Note: the PDK is modified. The flow below ran on IHP SG13G2 with a modified .lib file, in which the cells' delays, pin capacitances and power were randomly rescaled. The results are therefore not those of the original IHP SG13G2. The other PDK files (.lef, .gds, wire RC) are unchanged.

==> config.mk <==
export PLATFORM = ihp-sg13g2
export DESIGN_NAME = shift_unit_seq
export DESIGN_NICKNAME = d
export VERILOG_FILES = /design/src/rtl/shift_unit_seq.sv
export SDC_FILE = /design/constraint.sdc
export NUM_CORES = 1
export LEC_CHECK = 0
export BUFFER_PORTS_ARGS = -buffer_cell sg13g2_buf_2
export CAP_MARGIN = 20
export CORE_ASPECT_RATIO = 0.7
export CORE_UTILIZATION = 40
export DETAILED_ROUTE_END_ITERATION = 6
export LIB_FILES = /design/modified/sg13g2_stdcell_typ_1p20V_25C.lib
export SLEW_MARGIN = 20
export SYNTH_ARGS = -nofsm -noshare
export SYNTH_HDL_FRONTEND = slang
export SYNTH_SLANG_ARGS = --single-unit
==> constraint.sdc <==
create_clock -name clk -period 1.34 [get_ports clk]
set_input_delay 0.268 -clock clk [delete_from_list [all_inputs] [get_ports clk]]
set_output_delay 0.268 -clock clk [all_outputs]
set_load 0.01 [all_outputs]
==> src/rtl/shift_unit_seq.sv <==
// shift_unit_seq: sequential shifter, one bit position per clock.
// Operations: sll, srl, sra, ror. The 2-bit operation select port is
// named shift_type because "type" is a reserved word in SystemVerilog.
// Optional feature macro: SHIFT_UNIT_CARRY_EN adds the 'carry' output
// holding the last bit shifted (or rotated) out.
module shift_unit_seq #(
  parameter int unsigned WIDTH   = 32,
  parameter int unsigned SHAMT_W = 5
) (
  input  logic               clk,
  input  logic               reset,
  input  logic               start,
  input  logic [WIDTH-1:0]   data,
  input  logic [SHAMT_W-1:0] num,
  input  logic [1:0]         shift_type,
  output logic               busy,
  output logic               done,
  output logic [WIDTH-1:0]   result
`ifdef SHIFT_UNIT_CARRY_EN
  ,
  output logic               carry
`endif
);

  localparam logic [1:0] OP_SLL = 2'b00;
  localparam logic [1:0] OP_SRL = 2'b01;
  localparam logic [1:0] OP_SRA = 2'b10;
  localparam logic [1:0] OP_ROR = 2'b11;

  typedef enum logic [1:0] {
    IDLE  = 2'b00,
    SHIFT = 2'b01,
    DONE  = 2'b10
  } state_t;

  state_t             state;
  state_t             next_state;
  logic [WIDTH-1:0]   work;
  logic [WIDTH-1:0]   work_shifted_c;
  logic [SHAMT_W-1:0] cnt;
  logic [1:0]         type_q;
  logic               accept_c;
  logic               last_shift_c;

  // One-bit shift of the working register per the latched operation
  always_comb begin
    work_shifted_c = work;
    case (type_q)
      OP_SLL:  work_shifted_c = {work[WIDTH-2:0], 1'b0};
      OP_SRL:  work_shifted_c = {1'b0, work[WIDTH-1:1]};
      OP_SRA:  work_shifted_c = {work[WIDTH-1], work[WIDTH-1:1]};
      OP_ROR:  work_shifted_c = {work[0], work[WIDTH-1:1]};
      default: work_shifted_c = work;
    endcase
  end

`ifdef SHIFT_UNIT_CARRY_EN
  logic shift_out_c;

  // Bit leaving the register on this shift (MSB for sll, LSB otherwise)
  always_comb begin
    shift_out_c = 1'b0;
    if (type_q == OP_SLL) begin
      shift_out_c = work[WIDTH-1];
    end else begin
      shift_out_c = work[0];
    end
  end
`endif

  // Next-state and control decode; start is only honoured outside SHIFT
  always_comb begin
    next_state   = state;
    accept_c     = 1'b0;
    last_shift_c = 1'b0;
    case (state)
      IDLE, DONE: begin
        if (start) begin
          accept_c   = 1'b1;
          next_state = (num != '0) ? SHIFT : DONE;
        end else begin
          next_state = IDLE;
        end
      end
      SHIFT: begin
        if (cnt == SHAMT_W'(1)) begin
          last_shift_c = 1'b1;
          next_state   = DONE;
        end
      end
      default: next_state = IDLE;
    endcase
  end

  // State register with registered status flags derived from next state
  always_ff @(posedge clk or posedge reset) begin
    if (reset) begin
      state <= IDLE;
      busy  <= 1'b0;
      done  <= 1'b0;
    end else begin
      state <= next_state;
      busy  <= (next_state == SHIFT);
      done  <= (next_state == DONE);
    end
  end

  // Datapath: load on accept, shift while busy, publish result at DONE entry
  always_ff @(posedge clk or posedge reset) begin
    if (reset) begin
      work   <= '0;
      cnt    <= '0;
      type_q <= 2'b00;
      result <= '0;
`ifdef SHIFT_UNIT_CARRY_EN
      carry  <= 1'b0;
`endif
    end else if (accept_c) begin
      work   <= data;
      cnt    <= num;
      type_q <= shift_type;
      if (num == '0) begin
        result <= data;
`ifdef SHIFT_UNIT_CARRY_EN
        carry  <= 1'b0;
`endif
      end
    end else if (state == SHIFT) begin
      work <= work_shifted_c;
      cnt  <= cnt - SHAMT_W'(1);
      if (last_shift_c) begin
        result <= work_shifted_c;
`ifdef SHIFT_UNIT_CARRY_EN
        carry  <= shift_out_c;
`endif
      end
    end
  end

endmodule
==> ihp-sg13g2_excerpts/config.mk <==
# Some lines of ihp-sg13g2/config.mk
# A value set with ?= is a default, which the design's own settings replace.
export DONT_USE_CELLS += \
sg13g2_lgcp_1 \
sg13g2_sighold \
sg13g2_slgcp_1 \
sg13g2_dfrbp_2
export MIN_ROUTING_LAYER    ?= Metal2
export MAX_ROUTING_LAYER    ?= Metal5
==> ihp-sg13g2_excerpts/tech.lef <==
# Some lines of ihp-sg13g2/lef/sg13g2_tech.lef
LAYER Metal2
  TYPE ROUTING ;
  DIRECTION VERTICAL ;
  PITCH 0.48 ;
  WIDTH 0.20 ;
END Metal2
LAYER Metal3
  TYPE ROUTING ;
  DIRECTION HORIZONTAL ;
  PITCH 0.42 ;
  WIDTH 0.20 ;
END Metal3
LAYER Metal4
  TYPE ROUTING ;
  DIRECTION VERTICAL ;
  PITCH 0.48 ;
  WIDTH 0.20 ;
END Metal4
LAYER Metal5
  TYPE ROUTING ;
  DIRECTION HORIZONTAL ;
  PITCH 0.42 ;
  WIDTH 0.20 ;
END Metal5
# Some lines of ihp-sg13g2/lef/sg13g2_stdcell.lef
SITE CoreSite
  CLASS CORE ;
  SIZE 0.48 BY 3.78 ;
END CoreSite
==> ihp-sg13g2_excerpts/setRC.tcl <==
# Some lines of ihp-sg13g2/setRC.tcl
# kohm/um and pF/um, for estimates until the routed wires are extracted.
set_layer_rc -layer Metal2 -resistance 2.53519E-03 -capacitance 1.69121E-04
set_layer_rc -layer Metal3 -resistance 1.54329E-03 -capacitance 1.82832E-04
set_layer_rc -layer Metal4 -resistance 6.31424E-04 -capacitance 1.66454E-04
set_layer_rc -layer Metal5 -resistance 6.84051E-04 -capacitance 8.57431E-05
set_wire_rc -signal -resistance 2.07259E-03 -capacitance 1.73072E-04
set_wire_rc -clock -resistance 2.48603E-03 -capacitance 1.44812E-04
==> ihp-sg13g2_excerpts/modified/cells.lib <==
/* modified .lib (not the original values) */
/* An excerpt, not the whole library; the values are the modified ones that the flow read. It holds,
   for a selection of cell families, the type with the most instances after synthesis of run 1. Some
   cells of the worst setup path after synthesis of run 1 are included. Delay tables are given for
   some arcs of that path, cut to the rows and columns near its slews and loads. Of an arc's
   conditions, only those that set its delay on the path are kept. Further tables are examples, with
   their first few index points only. Everything else is left out. */
/* /design/modified/sg13g2_stdcell_typ_1p20V_25C.lib (modified) */
library (sg13g2_stdcell_typ_1p20V_25C) {
  delay_model : table_lookup;
  capacitive_load_unit (1,pf);
  leakage_power_unit : "1pW";
  time_unit : "1ns";
  voltage_unit : "1V";
  nom_voltage : 1.2;
  power_lut_template (POWER_7x7ds1) {
    variable_1 : input_transition_time;
    variable_2 : total_output_net_capacitance;
  }
  lu_table_template (TIMING_DELAY_7x7ds1) {
    variable_1 : input_net_transition;
    variable_2 : total_output_net_capacitance;
  }
  power_lut_template (passive_POWER_7x1ds1) {
    variable_1 : input_transition_time;
  }
  cell (sg13g2_a21oi_1) {
    area : 9.072;
    cell_leakage_power : 45.7908;
    pin (Y) {
      direction : "output";
      function : "!((A1*A2)+B1)";
      max_capacitance : 0.3;
      timing () {
        related_pin : "A1";
        timing_sense : negative_unate;
        timing_type : combinational;
        cell_rise (TIMING_DELAY_7x7ds1) {
          index_1 ("0.0186, 0.0966, 0.174");
          index_2 ("0.001, 0.0234, 0.039");
          values ( \
            "0.0417501, 0.159046, 0.239175", \
            "0.0646565, 0.187934, 0.268441", \
            "0.0771956, 0.212222, 0.293753" \
          );
        }
      }
    }
    pin (A1) {
      direction : "input";
      capacitance : 0.00247141;
    }
    pin (A2) {
      direction : "input";
      capacitance : 0.00250058;
    }
    pin (B1) {
      direction : "input";
      capacitance : 0.0023602;
    }
  }
  cell (sg13g2_buf_16) {
    area : 45.36;
    pin (X) {
      direction : "output";
      function : "A";
      max_capacitance : 4.8;
      timing () {
        related_pin : "A";
        timing_sense : positive_unate;
        timing_type : combinational;
        cell_rise (TIMING_DELAY_7x7ds1) {
          index_1 ("0.0186, 0.0966");
          index_2 ("0.001, 0.3744");
          values ( \
            "0.0430966, 0.100055", \
            "0.0720797, 0.129958" \
          );
        }
      }
    }
    pin (A) {
      direction : "input";
      capacitance : 0.0172204;
    }
  }
  cell (sg13g2_buf_2) {
    area : 9.072;
    cell_leakage_power : 76.2489;
    pin (X) {
      direction : "output";
      function : "A";
      max_capacitance : 0.6;
    }
    pin (A) {
      direction : "input";
      capacitance : 0.00264545;
    }
  }
  cell (sg13g2_dfrbpq_1) {
    area : 48.9888;
    cell_leakage_power : 250.153;
    pin (Q) {
      direction : "output";
      function : "IQ";
      max_capacitance : 0.3;
      timing () {
        related_pin : "CLK";
        timing_sense : non_unate;
        timing_type : rising_edge;
        cell_rise (TIMING_DELAY_7x7ds1) {
          index_1 ("0.0186, 0.0966, 0.174");
          index_2 ("0.001, 0.0234");
          values ( \
            "0.132865, 0.188323", \
            "0.164801, 0.220747", \
            "0.186619, 0.242462" \
          );
        }
      }
    }
    pin (CLK) {
      direction : "input";
      capacitance : 0.00240962;
      internal_power () {
        rise_power (passive_POWER_7x1ds1) {
          index_1 ("0.0186, 0.0966");
          values ( \
            "0.00927931, 0.00895482" \
          );
        }
      }
    }
    pin (D) {
      direction : "input";
      capacitance : 0.00123507;
    }
    pin (RESET_B) {
      direction : "input";
      capacitance : 0.00442539;
    }
    ff (IQ,IQN) {
      clear : "RESET_B'";
      clocked_on : "CLK";
      next_state : "D";
    }
  }
  cell (sg13g2_inv_1) {
    area : 5.4432;
    cell_leakage_power : 39.692;
    pin (Y) {
      direction : "output";
      function : "!(A)";
      max_capacitance : 0.3;
      timing () {
        related_pin : "A";
        timing_sense : negative_unate;
        timing_type : combinational;
        cell_rise (TIMING_DELAY_7x7ds1) {
          index_1 ("0.0186, 0.0966");
          index_2 ("0.001, 0.0234");
          values ( \
            "0.0162461, 0.0670686", \
            "0.0314684, 0.100629" \
          );
        }
      }
    }
    pin (A) {
      direction : "input";
      capacitance : 0.00326889;
    }
  }
  cell (sg13g2_mux2_1) {
    area : 18.144;
    cell_leakage_power : 98.5356;
    pin (X) {
      direction : "output";
      function : "(!S*A0)+(S*A1)";
      max_capacitance : 0.3;
      timing () {
        related_pin : "S";
        timing_sense : negative_unate;
        timing_type : combinational;
        when : "(A0 * !A1)";
        cell_fall (TIMING_DELAY_7x7ds1) {
          index_1 ("0.0186, 0.0966");
          index_2 ("0.001, 0.0234");
          values ( \
            "0.0900946, 0.133045", \
            "0.111795, 0.154698" \
          );
        }
      }
      internal_power () {
        related_pin : "S";
        rise_power (POWER_7x7ds1) {
          index_1 ("0.0186, 0.0966, 0.174");
          index_2 ("0.001, 0.0234, 0.039");
          values ( \
            "0.00862293, 0.0089845, 0.00901063", \
            "0.00853616, 0.00887939, 0.00893487", \
            "0.00850652, 0.00878249, 0.00884101" \
          );
        }
      }
    }
    pin (A0) {
      direction : "input";
      capacitance : 0.00330885;
    }
    pin (A1) {
      direction : "input";
      capacitance : 0.00343269;
    }
    pin (S) {
      direction : "input";
      capacitance : 0.00600987;
    }
  }
  cell (sg13g2_nand2_1) {
    area : 7.2576;
    cell_leakage_power : 47.9349;
    pin (Y) {
      direction : "output";
      function : "!(A*B)";
      max_capacitance : 0.3;
    }
    pin (A) {
      direction : "input";
      capacitance : 0.00357855;
    }
    pin (B) {
      direction : "input";
      capacitance : 0.00369287;
    }
  }
  cell (sg13g2_nand2b_2) {
    area : 14.5152;
    pin (Y) {
      direction : "output";
      function : "!(!A_N*B)";
      max_capacitance : 0.6;
      timing () {
        related_pin : "B";
        timing_sense : negative_unate;
        timing_type : combinational;
        cell_fall (TIMING_DELAY_7x7ds1) {
          index_1 ("0.0186, 0.0966, 0.174");
          index_2 ("0.001, 0.0468");
          values ( \
            "0.0184227, 0.0864943", \
            "0.0325274, 0.114152", \
            "0.0403631, 0.138191" \
          );
        }
      }
    }
    pin (A_N) {
      direction : "input";
      capacitance : 0.0027276;
    }
    pin (B) {
      direction : "input";
      capacitance : 0.00696342;
    }
  }
  cell (sg13g2_nor4_2) {
    area : 21.7728;
    cell_leakage_power : 149.651;
    pin (Y) {
      direction : "output";
      function : "!(A+B+C+D)";
      max_capacitance : 0.6;
      timing () {
        related_pin : "A";
        timing_sense : negative_unate;
        timing_type : combinational;
        cell_rise (TIMING_DELAY_7x7ds1) {
          index_1 ("0.0186, 0.0966, 0.174");
          index_2 ("0.001, 0.0468");
          values ( \
            "0.104532, 0.362947", \
            "0.12846, 0.387393", \
            "0.144115, 0.405755" \
          );
        }
      }
    }
    pin (A) {
      direction : "input";
      capacitance : 0.00477987;
    }
    pin (B) {
      direction : "input";
      capacitance : 0.00474524;
    }
    pin (C) {
      direction : "input";
      capacitance : 0.00470781;
    }
    pin (D) {
      direction : "input";
      capacitance : 0.0045932;
    }
  }
  cell (sg13g2_o21ai_1) {
    area : 9.072;
    cell_leakage_power : 74.7176;
    pin (Y) {
      direction : "output";
      function : "!((A1+A2)*B1)";
      max_capacitance : 0.3;
      timing () {
        related_pin : "A1";
        timing_sense : negative_unate;
        timing_type : combinational;
        cell_rise (TIMING_DELAY_7x7ds1) {
          index_1 ("0.0186, 0.0966, 0.174");
          index_2 ("0.001, 0.0234");
          values ( \
            "0.0721888, 0.241517", \
            "0.102976, 0.276515", \
            "0.122995, 0.306466" \
          );
        }
      }
      internal_power () {
        related_pin : "B1";
        rise_power (POWER_7x7ds1) {
          index_1 ("0.0186, 0.0966, 0.174");
          index_2 ("0.001, 0.0234");
          values ( \
            "0.000966638, 0.00125977", \
            "0.000879099, 0.00112505", \
            "0.000963732, 0.00104248" \
          );
        }
      }
    }
    pin (A1) {
      direction : "input";
      capacitance : 0.00370871;
    }
    pin (A2) {
      direction : "input";
      capacitance : 0.00367466;
    }
    pin (B1) {
      direction : "input";
      capacitance : 0.00353059;
    }
  }
  cell (sg13g2_or2_1) {
    area : 9.072;
    cell_leakage_power : 58.5964;
    pin (X) {
      direction : "output";
      function : "(A+B)";
      max_capacitance : 0.3;
      timing () {
        related_pin : "A";
        timing_sense : positive_unate;
        timing_type : combinational;
        cell_rise (TIMING_DELAY_7x7ds1) {
          index_1 ("0.0186, 0.0966");
          index_2 ("0.001, 0.0234");
          values ( \
            "0.0552394, 0.119894", \
            "0.0916598, 0.156827" \
          );
        }
      }
    }
    pin (A) {
      direction : "input";
      capacitance : 0.00237;
    }
    pin (B) {
      direction : "input";
      capacitance : 0.00220524;
    }
  }
  cell (sg13g2_xnor2_1) {
    area : 14.5152;
    cell_leakage_power : 111.017;
    pin (Y) {
      direction : "output";
      function : "!(A^B)";
      max_capacitance : 0.3;
      timing () {
        related_pin : "A";
        timing_sense : non_unate;
        timing_type : combinational;
        cell_rise (TIMING_DELAY_7x7ds1) {
          index_1 ("0.0186, 0.0966");
          index_2 ("0.001, 0.0234, 0.039");
          values ( \
            "0.0484125, 0.165909, 0.245949", \
            "0.0729246, 0.194539, 0.274902" \
          );
        }
      }
    }
    pin (A) {
      direction : "input";
      capacitance : 0.00455365;
    }
    pin (B) {
      direction : "input";
      capacitance : 0.00412153;
    }
  }
}
# results with the modified .lib
Word-level counts from Yosys, hierarchy flattened
Cells that the tools add are included.
{"block": "word_totals", "register_bits": 75, "inputBits": 42, "out_inout_bits": 34, "wordCells": 42}
{"block": "op_classes", "add_sub_neg": 1, "eq_ne": 9, "muxes": 17, "reduce_logical": 8}
{"op": "two-way mux 32 bit", "n": 6}
{"op": "case mux 32 bit (4 select lines)", "n": 1}
{"op": "two-way mux 5 bit", "n": 2}
{"op": "== test 2 bit (second input constant)", "n": 4}
{"op": "== test 2 x 1 -> 1 bit (second input constant)", "n": 3}
{"op": "two-way mux 2 bit", "n": 3}
{"op": "== test 5 x 1 -> 1 bit (second input constant)", "n": 1}
{"op": "logical NOT 5 bit", "n": 1}
{"op": "nonzero test 5 bit", "n": 1}
{"op": "subtractor 5 x 1 -> 5 bit (second input constant)", "n": 1}
{"op": "logical NOT 2 bit", "n": 2}
{"op": "two-way mux 1 bit", "n": 4}
{"op": "case mux 2 bit (2 select lines)", "n": 1}
{"op": "nonzero test 2 bit", "n": 2}
{"op": "AND reduction 3 bit", "n": 1}
{"op": "inequality test 2 x 1 -> 1 bit (second input constant)", "n": 1}
{"op": "OR reduction 2 bit", "n": 1}

Depth between registers and ports, before layout
Gate-level depths: netlist of run 1.
{"block": "logic_depth", "word_depth": 6, "mapped_depth": 6, "ltp_nobuf": 4}

Worst setup path after synthesis of run 1
Ideal clock, no wire load.
{"block": "synth_path", "kind": "input -> register", "from": "in num[2]", "to": "reg result[31]", "setup_ns": 0.100, "arrival_time_ns": 0.831, "required_ns": 1.240, "path_slack_ns": 0.409, "cell_stages": 6, "path_buffers": 2, "cell_sequence": "nor4_2 > nand2b_2 > o21ai_1 > buf_4 > buf_16 > mux2_1"}
{"block": "synth_between", "elab_chain_cells": 3}
{"element": "from (decl)", "line": "14", "text": "input logic [SHAMT_W-1:0] num,"}
{"element": "logical NOT 5 bit", "line": "122", "text": "if (num == '0) begin"}
{"element": "inequality test 2 x 1 -> 1 bit (no source line)"}
{"element": "AND reduction 3 bit (no source line)"}
{"element": "to (signal assigned)", "line": "123", "text": "result <= data;"}
{"element": "to (signal assigned)", "line": "132", "text": "result <= work_shifted_c;"}
{"element": "to (decl)", "line": "18", "text": "output logic [WIDTH-1:0] result"}
Every way passes these cells.
A chain may end at the register's enable or synchronous reset.

Worst setup path in the final report of run 1
{"block": "layout_path", "from": "reg cnt[1]", "to": "reg result[25]"}
{"block": "layout_between", "elab_chain_cells": 5}
{"element": "from (decl)", "line": "40", "text": "logic [SHAMT_W-1:0] cnt;"}
{"element": "from (signal assigned)", "line": "120", "text": "cnt <= num;"}
{"element": "from (signal assigned)", "line": "130", "text": "cnt <= cnt - SHAMT_W'(1);"}
{"element": "== test 5 x 1 -> 1 bit", "line": "86", "text": "if (cnt == SHAMT_W'(1)) begin"}
{"element": "two-way mux 1 bit", "line": "86"}
{"element": "two-way mux 1 bit", "line": "76", "text": "case (state)"}
{"element": "nonzero test 2 bit (no source line)"}
{"element": "AND reduction 3 bit (no source line)"}
Every way passes these cells.

Use of the excerpt's cells after synthesis of run 1
{"cell": "mux2_1", "n": 127, "total_area_um2": 2304.3}
{"cell": "dfrbpq_1", "n": 73, "total_area_um2": 3576.2}
{"cell": "o21ai_1", "n": 8, "total_area_um2": 72.6}
{"cell": "buf_2", "n": 6, "total_area_um2": 54.4}
{"cell": "nand2_1", "n": 6, "total_area_um2": 43.5}
{"cell": "xnor2_1", "n": 4, "total_area_um2": 58.1}
{"cell": "buf_16", "n": 3, "total_area_um2": 136.1}
{"cell": "a21oi_1", "n": 3, "total_area_um2": 27.2}
{"cell": "nor4_2", "n": 2, "total_area_um2": 43.5}
{"cell": "inv_1", "n": 2, "total_area_um2": 10.9}
{"cell": "nand2b_2", "n": 1, "total_area_um2": 14.5}
{"cell": "or2_1", "n": 1, "total_area_um2": 9.1}
{"cell": "other types (13)", "n": 20, "total_area_um2": 206.8}
{"cell": "all cells", "n": 256, "total_area_um2": 6557.2}

Slew, load and delay along the worst setup path after synthesis of run 1
Ideal clock, no wire load.
{"block": "synth_path_start", "kind": "input -> register", "port_arrival_ns": 0.2680}
{"cell": "nor4_2", "arc": "A to Y", "edge_in_out": "fall to rise", "in_slew_ns": 0.0000, "load_pF": 0.0071, "arc_delay_ns": 0.1331}
{"cell": "nand2b_2", "arc": "B to Y", "edge_in_out": "rise to fall", "in_slew_ns": 0.1135, "load_pF": 0.0058, "arc_delay_ns": 0.0432}
{"cell": "o21ai_1", "arc": "A1 to Y", "edge_in_out": "fall to rise", "in_slew_ns": 0.0314, "load_pF": 0.0039, "arc_delay_ns": 0.0993}
{"cell": "buf_4", "arc": "A to X", "edge_in_out": "rise to rise", "in_slew_ns": 0.0822, "load_pF": 0.0707, "arc_delay_ns": 0.1251}
{"cell": "buf_16", "arc": "A to X", "edge_in_out": "rise to rise", "in_slew_ns": 0.0664, "load_pF": 0.0606, "arc_delay_ns": 0.0701}
{"cell": "mux2_1", "arc": "S to X", "edge_in_out": "rise to fall", "in_slew_ns": 0.0238, "load_pF": 0.0012, "arc_delay_ns": 0.0920}
{"block": "synth_capture", "arrival_time_ns": 0.8308, "required_ns": 1.2398, "path_slack_ns": 0.4090}

# results with the modified .lib
==> metrics.txt, run 1 <==
DRC viols=0; post-route ant nets=0; total negative setup slack=0 ns; global-route wire length before repair=~18000 um; f_max=1.01 GHz; warnings from Yosys=1; top cell type's share of synthesized area=54.5%; P_int=7.05 mW; WP data arrival=1.11 ns; post-CTS resize count=0; final weighted congestion in routability-driven placement=0.494; Sinks on Clock Net=73; most area-consuming cells after synthesis=dfrbpq_1 (55%), mux2_1 (35%), buf_16 (2.1%); Comb pwr share=34.1%; Fin. Hold Viols=0; register bit count reported by yosys=73; Max Transition Viols Final=0; Distinct cells, synth=25; layout cell share with drive strength beyond 1=~30%; Synth Instances=256; CTS tree=done; clock-pin slew on the worst setup and hold paths=approximately 0.020 ns; largest net degree at the start of global routing=17; WL per Instance=31.3 um; H-Tree Depth=4; failing checks=max-fanout violations; Setup Fix Bufs, Post-CTS=0; Synth Flop Type=dfrbpq_1; row cnt=27; post-route worst setup slack=0.350 ns; WS Path Type=flop to flop; maximum vdd drop=0.00809 V; DP Worst Slack=0.180 ns; nets@finish=414; Buffers on Ports=75; time the worst path needs with I/O delays and setup=0.990 ns; dpl hpwl=between 9000 and 10000 um; initial antenna violation count=0; Hold Crit Class=input port to flop; crit path max fanout=8; critical path required time=between 1 and 1.5 ns; area leader, netlist=dfrbpq_1; via/cell ratio=6.08; CP endpoint kind=flop; Skew-Pair Late Insertion Delay=0.22 ns; max cap viols=0; tap cell count=0; FILL cells=roughly 840; routed wire length=~12000 um; die area=26700 um2; cell with the most instances after synthesis=mux2_1; Post-Syn Nets=just under 300; Seq/Total Area, Yosys=54.5%; final setup fails=0; status=finished, violations left; initial DRC count=87; Core Region=between 15000 and 20000 um2; Post-synth top cells=mux2_1 (127), dfrbpq_1 (73), o21ai_1 (8); post-synthesis cell area=6560 um2; slew margin rel.=90.9%; clock power share=approximately a fifth; Slew @ Worst Pin=about 0.23 ns; sequential fraction of design power=44.7%; cts hold-fix bufs=0; pins over their fanout limit=1; Layout area overhead=23.4%; I/O pin count=76; initial core utilization=a little over two fifths; via count=about 2.3k; switching portion of total power=between 20% and 30%; Detailed Routing Iterations Pass 1=4; power per cell area=approximately 1200 nW/um2; RSZ-0062 raised after global routing=no; Worst setup SP type=flop; diode count=0; CTS Buf Count=17; leak pwr=approximately 300 nW; Clock Path Buffers=2; Tcrit/Tclk final=73.9%; synthesized area per cell=25.6 um2; die width=roughly 190 um; Switching Power=around 2.6 mW; Setup Skew=roughly 0.011 ns; gr usage total=6.21%; CTS Root Cell=buf_8; Die Span Y=142 um; vias in the first global route=2739; total congestion overflow=0
layout by cell type, fill, tap and decap left out, drive strengths merged:
cell type	netlist	final
buf	15	136
or2	1	1
nand3	1	1
nor4	4	4
a21o	1	1
nor3	1	1
inv	2	2
a22oi	1	1
a221oi	1	1
o21ai	8	8
nand2b	3	3
dfrbpq	73	73
xnor2	4	4
nand2	6	6
mux2	127	127
nor2	3	3
a21oi	3	3
nor2b	2	2
power groups by stage:
stage | logic [mW] | registers (mW) | clock network, mW
floorplan | 2.52 | 4.26 | 0
global placement | 3.29 | 4.31 | 0
detailed placement | 3.31 | 4.33 | 0
CTS | 3.33 | 4.33 | 2.08
global route | 3.61 | 4.43 | 2.17
finish | 3.28 | 4.30 | 2.04
critical path, stage by stage (launching register included):
cell	delay (ns)
dfrbpq_1	0.18
nor4_2	0.17
nand3_1	0.08
o21ai_1	0.08
buf_8	0.10
buf_1	0.16
mux2_1	0.13
final timing paths:
path	startpoint	to	slack, ns	cells past startpoint
setup / recovery	cnt[1]	result[25]	0.35	6
hold / removal	num[3]	cnt[3]	0.19	3
setup reg to reg	cnt[1]	result[25]	0.35	6
hold reg to reg	result[20]	result[20]	0.24	1
max in group asynchronous	reset	result[6]	0.67	4
min in group asynchronous	reset	result[16]	0.28	2
kinds of logic (layout without fill, tap and decap cells):
logic type	Yosys count	in the layout	share of synthesized area (%)
simple gates	21	21	3.24
buf+inv	17	138	4.10
mux	127	127	35.1
flops	73	73	54.5
compound gates	14	14	2.10
xor+xnor	4	4	0.885
metrics by stage:
step	hold slack [ns]	utilization [%]	instance area (um2)	instances	total power [mW]
6_report	0.187	52.0	8090	377	9.63
4_1_cts	0.182	52.0	8090	377	9.74
3_5_place_dp	0.239	46.7	7280	353	7.64
2_1_floorplan	0.239	-	6560	256	6.78
3_3_place_gp	0.238	46.7	7280	353	7.60
5_1_grt	0.159	52.0	8090	377	10.2
layer usage:
layer / vias to the layer above / wire length, um / global-route usage [%]
Metal1: 1227 / - / -
Metal2: 1061 / 5940 / 14.3
Metal3: 5 / 5830 / 11.0
Metal4: 0 / 17 / 0
Metal5: - / 0 / 0
registers in the layout (all words and copies together), names as in the netlist:
register,flops
work,32
done,1
cnt,5
busy,1
result,32
type_q,2
cell type report:
type,count,area [um2],area share [%]
flip-flops and latches,73,3580,44.2
multi-input cells,166,2710,33.5
clock buffers,24,813,10.0
repair buffers,112,982,12.1
inverters,2,10.9,0.134
No activity file was read; power rests on OpenSTA's default activity.
==> run 2: changes to the inputs <==
ABC_AREA = 1   (was not set)
clock period = 1 ns   (was 1.34 ns; I/O delays follow)
# results with the modified .lib
==> run 2 against run 1 <==
Compared with the run above:
- the run still ends with max-fanout violations unresolved
- via count up 56%
- utilization is 1.3 points lower
- non-clock buffer count is 28 higher
- critical path type unchanged
- largest power group unchanged
==> metrics.txt, run 2 <==
reg2reg path depth=9 (+3); area occupied by multi-input gates=3260 um2 (+20%); post-route ant nets=0 (unchanged); CP endpoint kind=flop; CTS Buf Count=17 (unchanged); register bit count reported by yosys=73 (unchanged); maximum vdd drop=0.0348 V (+330%); leak pwr=351 nW (+14%); warnings from Yosys=1 (unchanged); power per cell area=1360 nW/um2 (+14%); max cap viols=0 (unchanged); Synth Flop Type=dfrbpq_1; layout cell share with drive strength beyond 1=21.2% (-8.8 points); Fin. Hold Viols=0 (unchanged); status=finished, violations left; largest net degree at the start of global routing=17 (unchanged); time the worst path needs with I/O delays and setup=0.918 ns (-0.0719 ns); Buffers on Ports=75 (unchanged); Core Util, Final=50.7% (-1.3 points); Reg2Reg Setup Slack=0.08 ns (-0.27 ns); H-Tree Depth=4 (unchanged); CTS tree=done; post-synthesis cell area=7330 um2 (+12%); Skew-Pair Late Insertion Delay=0.22 ns (about the same); Hold EP=type_q[0]; WL per Instance=23.1 um (-26%); via/cell ratio=5.49 (-9.7%); via count=3580 (+56%); RSZ-0062 raised after global routing=no; Distinct cells, synth=21 (-16%); clock-pin slew on the worst setup and hold paths=0.02 ns (about the same); Detailed Routing Iterations Pass 1=4 (unchanged); diode count=0 (unchanged); hold_sp=shift_type[0]; FILL cells=1056 (+26%); CTS Root Cell=buf_8; pins over their fanout limit=1 (unchanged); CP max-delay cell=dfrbpq_1; slew margin rel.=88.9% (-1.9 points); final weighted congestion in routability-driven placement=0.488 (-1.1%); Die Span Y=148 um (+4.3%); WS Path Type=flop to flop; Clock Path Buffers=2 (unchanged); Setup Fix Bufs, Post-CTS=0 (unchanged); tap cell count=0 (unchanged); WP data arrival=1.04 ns (-0.07 ns); commonest non-fill, non-tap cells in the layout=nand2_1 (226), buf_2 (98), nand3_1 (73), dfrbpq_1 (73), buf_1 (45); cts hold-fix bufs=0 (unchanged); area leader, netlist=dfrbpq_1; total congestion overflow=0 (unchanged); vias in the first global route=3857 (+41%); post-CTS resize count=0 (unchanged); Worst Path Buf+Inv=4 (+2); crit path max fanout=8 (unchanged); initial DRC count=228 (+160%); critical path required time=1.12 ns (-0.34 ns); FF/Latch Area=3580 um2 (unchanged); total negative setup slack=0 ns (unchanged); die area=29200 um2 (+9.2%); Setup Skew=0.00704 ns (-0.00417 ns); R2R Path Start=busy; Max Transition Viols Final=0 (unchanged); CP max stage delay=0.16 ns (-0.02 ns); global-route wire length before repair=24000 um (+31%); CP cell instances=inv_2 > nand2_1 > buf_1 > buf_2 > buf_1 > nand3_1 > and2_1 > nand2_1 > nand2_1; Post-synth top cells=nand2_1 (226), dfrbpq_1 (73), nand3_1 (73); DRC viols=0 (unchanged); row cnt=29 (+7.4%); synthesized area per cell=14.1 um2 (-45%); post-route worst setup slack=0.0818 ns (-0.268 ns); most repeated library cell on the critical path=nand2_1; Reg-to-Reg End=work[10]; Largest delay share family, worst path=buffers and inverters; initial core utilization=41.5% (-0.64 points); top cell type's share of synthesized area=48.8% (-5.7 points); crit path launch=busy; Core Region=17700 um2 (+13%); Synth Instances=519 (+100%); Hold Crit Class=input port to flop; Largest regs=result: 32 flops, work: 32 flops, cnt: 5 flops; failing checks=max-fanout violations; Post-Syn Nets=561 (+88%); gr usage total=7.19% (+0.98 points); hold path depth=3 (unchanged); Crit path depth=9 (+3); initial antenna violation count=0 (unchanged); Seq/Total Area, Yosys=48.8% (-5.7 points); I/O pin count=76 (unchanged); most area-consuming cells after synthesis=dfrbpq_1 (49%), nand2_1 (22%), nand3_1 (9.0%); Worst setup SP type=flop; cell with the most instances after synthesis=nand2_1; Slew @ Worst Pin=0.278 ns (+0.0489 ns); nets@finish=689 (+66%); f_max=1.09 GHz (+7.8%); Tcrit/Tclk final=91.8% (+18 points); commonest non-fill, non-tap cell in the layout=nand2_1; Sinks on Clock Net=73 (unchanged); DP Worst Slack=0.0271 ns (-0.153 ns); final setup fails=0 (unchanged); dpl hpwl=11900 um (+30%); routed wire length=15100 um (+28%); die width=197 um (+4.7%); Layout area overhead=22.2%
## run 2: cell types whose count changed after synthesis, moves of 3 or more
cell	delta
buf_8	+6
buf_2	+10
nand2_1	+220
and2_1	+32
mux2_1	-127
nand2b_1	+35
buf_16	-3
o21ai_1	-6
xnor2_1	-3
nand2_2	+11
nand3_1	+72
inv_1	+7
buf_4	+4
nor2_1	+9
## run 2: worst max path at each step
stage,to,slack [ns]
6_report,work[10],0.08
5_1_grt,result[24],0.03
4_1_cts,result[23],0.09
3_5_place_dp,result[23],0.03
3_3_place_gp,work[11],0.04
2_1_floorplan,busy,0.21
## run 2: worst register-to-register path: cells and delay by family, from the launching register on
kind / cells / stage delay [ns]
buf+inv: 4 / 0.43
simple gates: 5 / 0.24
flops: 1 / 0.16
## run 2: cells by family (layout without fill, tap and decap cells)
logic type	after synthesis	in the layout	share of synthesized area (%)
buffers and inverters	44	177	6.78
AOI/OAI and AO/OA	6	6	0.743
and+or+nand+nor	395	395	43.5
xor gates and xnor gates	1	1	0.198
DFF	73	73	48.8
## run 2: final cells by class
type	instances	area share (%)
clock buffer	24	9.07
timing repair buffer	140	13.6
inverter	13	1.05
sequential	73	39.9
multi-input combinational	402	36.3
## run 2: power by group
group          internal, mW  switching, mW  total (mW)
registers              5.06          0.656        5.71
logic                  1.13           2.59        3.73
clock network          1.78          0.953        2.73
total                  7.97           4.20        12.2
## run 2: routing by layer
layer   global-route usage, %  wire length, um  vias up
Metal1                      -                -     1946
Metal2                   16.4             7420     1604
Metal3                   12.7             7560       30
Metal4                      0               99        0
Metal5                      0                0        -
## run 2: through the flow
step	hold WS [ns]	instances	cell area [um2]	power [mW]
floorplan	0.224	519	7330	8.21
global placement	0.228	628	8140	9.38
detailed placement	0.229	628	8140	9.47
CTS	0.127	652	8960	12.3
global route	0.123	652	8960	13.0
finish	0.133	652	8960	12.2
==> run 3: changes to the inputs <==
BUFFER_PORTS_ARGS = not set   (was -buffer_cell sg13g2_buf_2)
CORE_ASPECT_RATIO = 1.75   (was 0.7)
DONT_BUFFER_PORTS = 1   (was not set)
# results with the modified .lib
==> run 3 against run 2 <==
Compared with the run above:
- the run still ends with max-fanout violations unresolved
- non-clock buffer count fell by 70
- via count down 6.4%
- maximum frequency up 2.6%
- global-route usage rose by 0.22 points
- critical path depth is the same
- total power shrank 1.8%
- critical path type unchanged
==> metrics.txt, run 3 (synthesis gave the netlist of run 2 again) <==
status=finished, violations left; failing checks=max-fanout violations; maximum vdd drop=0.0111 V (-68%); total negative setup slack=0 ns (unchanged); via/cell ratio=5.76 (+4.9%); initial core utilization=41.4% (about the same); GR peak layer=Metal2; I/O pin count=76 (unchanged); dpl hpwl=11900 um (about the same); WS Path Type=flop to flop; Die Span Y=214 um (+44%); tap cell count=0 (unchanged); CTS Buf Count=17 (unchanged); via count=3351 (-6.4%); layout cell share with drive strength beyond 1=10.8% (-10 points); CTS tree=done; Max Transition Viols Final=0 (unchanged); critical path required time=1.12 ns (about the same); Slew @ Worst Pin=0.207 ns (-0.0709 ns); GR Util Metal4=0% (unchanged); Largest delay share family, worst path=buffers and inverters; Layout area overhead=13.7%; routed wire length=15100 um (+0.11%); Worst setup SP type=flop; H-Tree Depth=4 (unchanged); post-route worst setup slack=0.105 ns (+0.0236 ns); final weighted congestion in routability-driven placement=0.483 (-1.1%); initial antenna violation count=0 (unchanged); WL per Instance=25.9 um (+12%); CTS Root Cell=buf_8; commonest non-fill, non-tap cell in the layout=nand2_1; Fin. Hold Viols=0 (unchanged); crit path max fanout=7 (-1); commonest non-fill, non-tap cells in the layout=nand2_1 (226), nand3_1 (73), dfrbpq_1 (73), buf_1 (50), nand2b_1 (37); final setup fails=0 (unchanged); f_max=1.12 GHz (+2.6%); largest net degree at the start of global routing=17 (unchanged); leak pwr=376 nW (+7.1%); Global Route Metal2 Usage=21.0% (+4.6 points); time the worst path needs with I/O delays and setup=0.895 ns (-0.0236 ns); Reg2Reg Setup Slack=0.11 ns (+0.02 ns); power per cell area=1440 nW/um2 (+5.6%); Buffers on Ports=0 (-100%); FILL cells=1067 (+1.0%); initial DRC count=194 (-15%); Setup Skew=0.00741 ns (+0.000370 ns); gr usage total=7.41% (+0.22 points); DP Worst Slack=0.0840 ns (+0.0569 ns); diode count=0 (unchanged); max cap viols=0 (unchanged); Metal3 Wirelength=6000 um (-21%); RSZ-0062 raised after global routing=no; design area=8330 um2 (-7.0%); CP max stage delay=0.18 ns (+0.02 ns); Sinks on Clock Net=73 (unchanged); Skew-Pair Late Insertion Delay=0.22 ns (about the same); total congestion overflow=0 (unchanged); global-route wire length before repair=23800 um (-1.0%); WP data arrival=1.02 ns (-0.02 ns); vias in the first global route=3468 (-10%); slew margin rel.=91.7% (+2.8 points); most repeated library cell on the critical path=nand2_1; Detailed Routing Iterations Pass 1=4 (unchanged); row cnt=46 (+59%); WL Metal2=8920 um (+20%); Largest regs=result: 32 flops, work: 32 flops, cnt: 5 flops; Metal3 GRT Util=10.2% (-2.5 points); CP max-delay cell=dfrbpq_1; Metal4 WL=177 um (+79%); pins over their fanout limit=1 (unchanged); clock-pin slew on the worst setup and hold paths=0.02 ns (about the same); Final Power=12.0 mW (-1.8%); Core Region=17700 um2 (about the same); CP endpoint kind=flop; nets@finish=619 (-10%); DRC viols=0 (unchanged); die area=29400 um2 (+0.76%); CP cell instances=inv_2 > nand2_1 > buf_1 > buf_2 > buf_1 > nand3_1 > and2_1 > nand2_1 > nand2_1; Setup Fix Bufs, Post-CTS=0 (unchanged); Post-DP Area=7520 um2 (-7.7%); Clock Path Buffers=2 (unchanged); die width=137 um (-30%); Worst Path Buf+Inv=4 (unchanged); post-route ant nets=0 (unchanged); Tcrit/Tclk final=89.5% (-2.4 points); Hold Crit Class=input port to flop
==> run 3: per-stage QoR <==
stage	cells	utilization (%)	hold WS [ns]
finish	582	47.1	0.0788
CTS	582	47.1	0.0654
floorplan	519	-	0.224
global placement	558	42.5	0.236
detailed placement	558	42.5	0.234
global route	582	47.1	0.0693
==> run 3: final cells by class <==
class | instances | area (um2) | area share, %
timing repair buffer | 70 | 593 | 7.12
inverter | 13 | 94.3 | 1.13
clock buffer | 24 | 813 | 9.76
sequential | 73 | 3580 | 42.9
multi-input combinational | 402 | 3260 | 39.1
==> run 3: timing repair <==
item / 4_1_cts / 5_1_grt
hold buffers: 0 / 0
endpoints found under the setup margin: 0 / 1
resized for setup: 0 / 1
==> run 3: worst paths after layout <==
path | start | end | depth (start not counted)
setup / recovery | busy | work[24] | 9
hold / removal | num[0] | cnt[0] | 2
setup reg to reg | busy | work[24] | 9
hold reg to reg | work[18] | work[18] | 2
max in group asynchronous | reset | result[11] | 3
min in group asynchronous | reset | result[15] | 1
==> run 3: layer usage <==
metal / share of wire [%] / vias to the layer above
Metal1: - / 1804
Metal3: 40 / 40
Metal4: 1.2 / 0
Metal2: 59 / 1507
Metal5: 0 / -
==> run 3: power breakdown <==
part	total (mW)	switching (mW)	internal (mW)
clock network	2.73	0.954	1.78
logic	3.26	2.31	0.955
registers	5.96	0.898	5.06
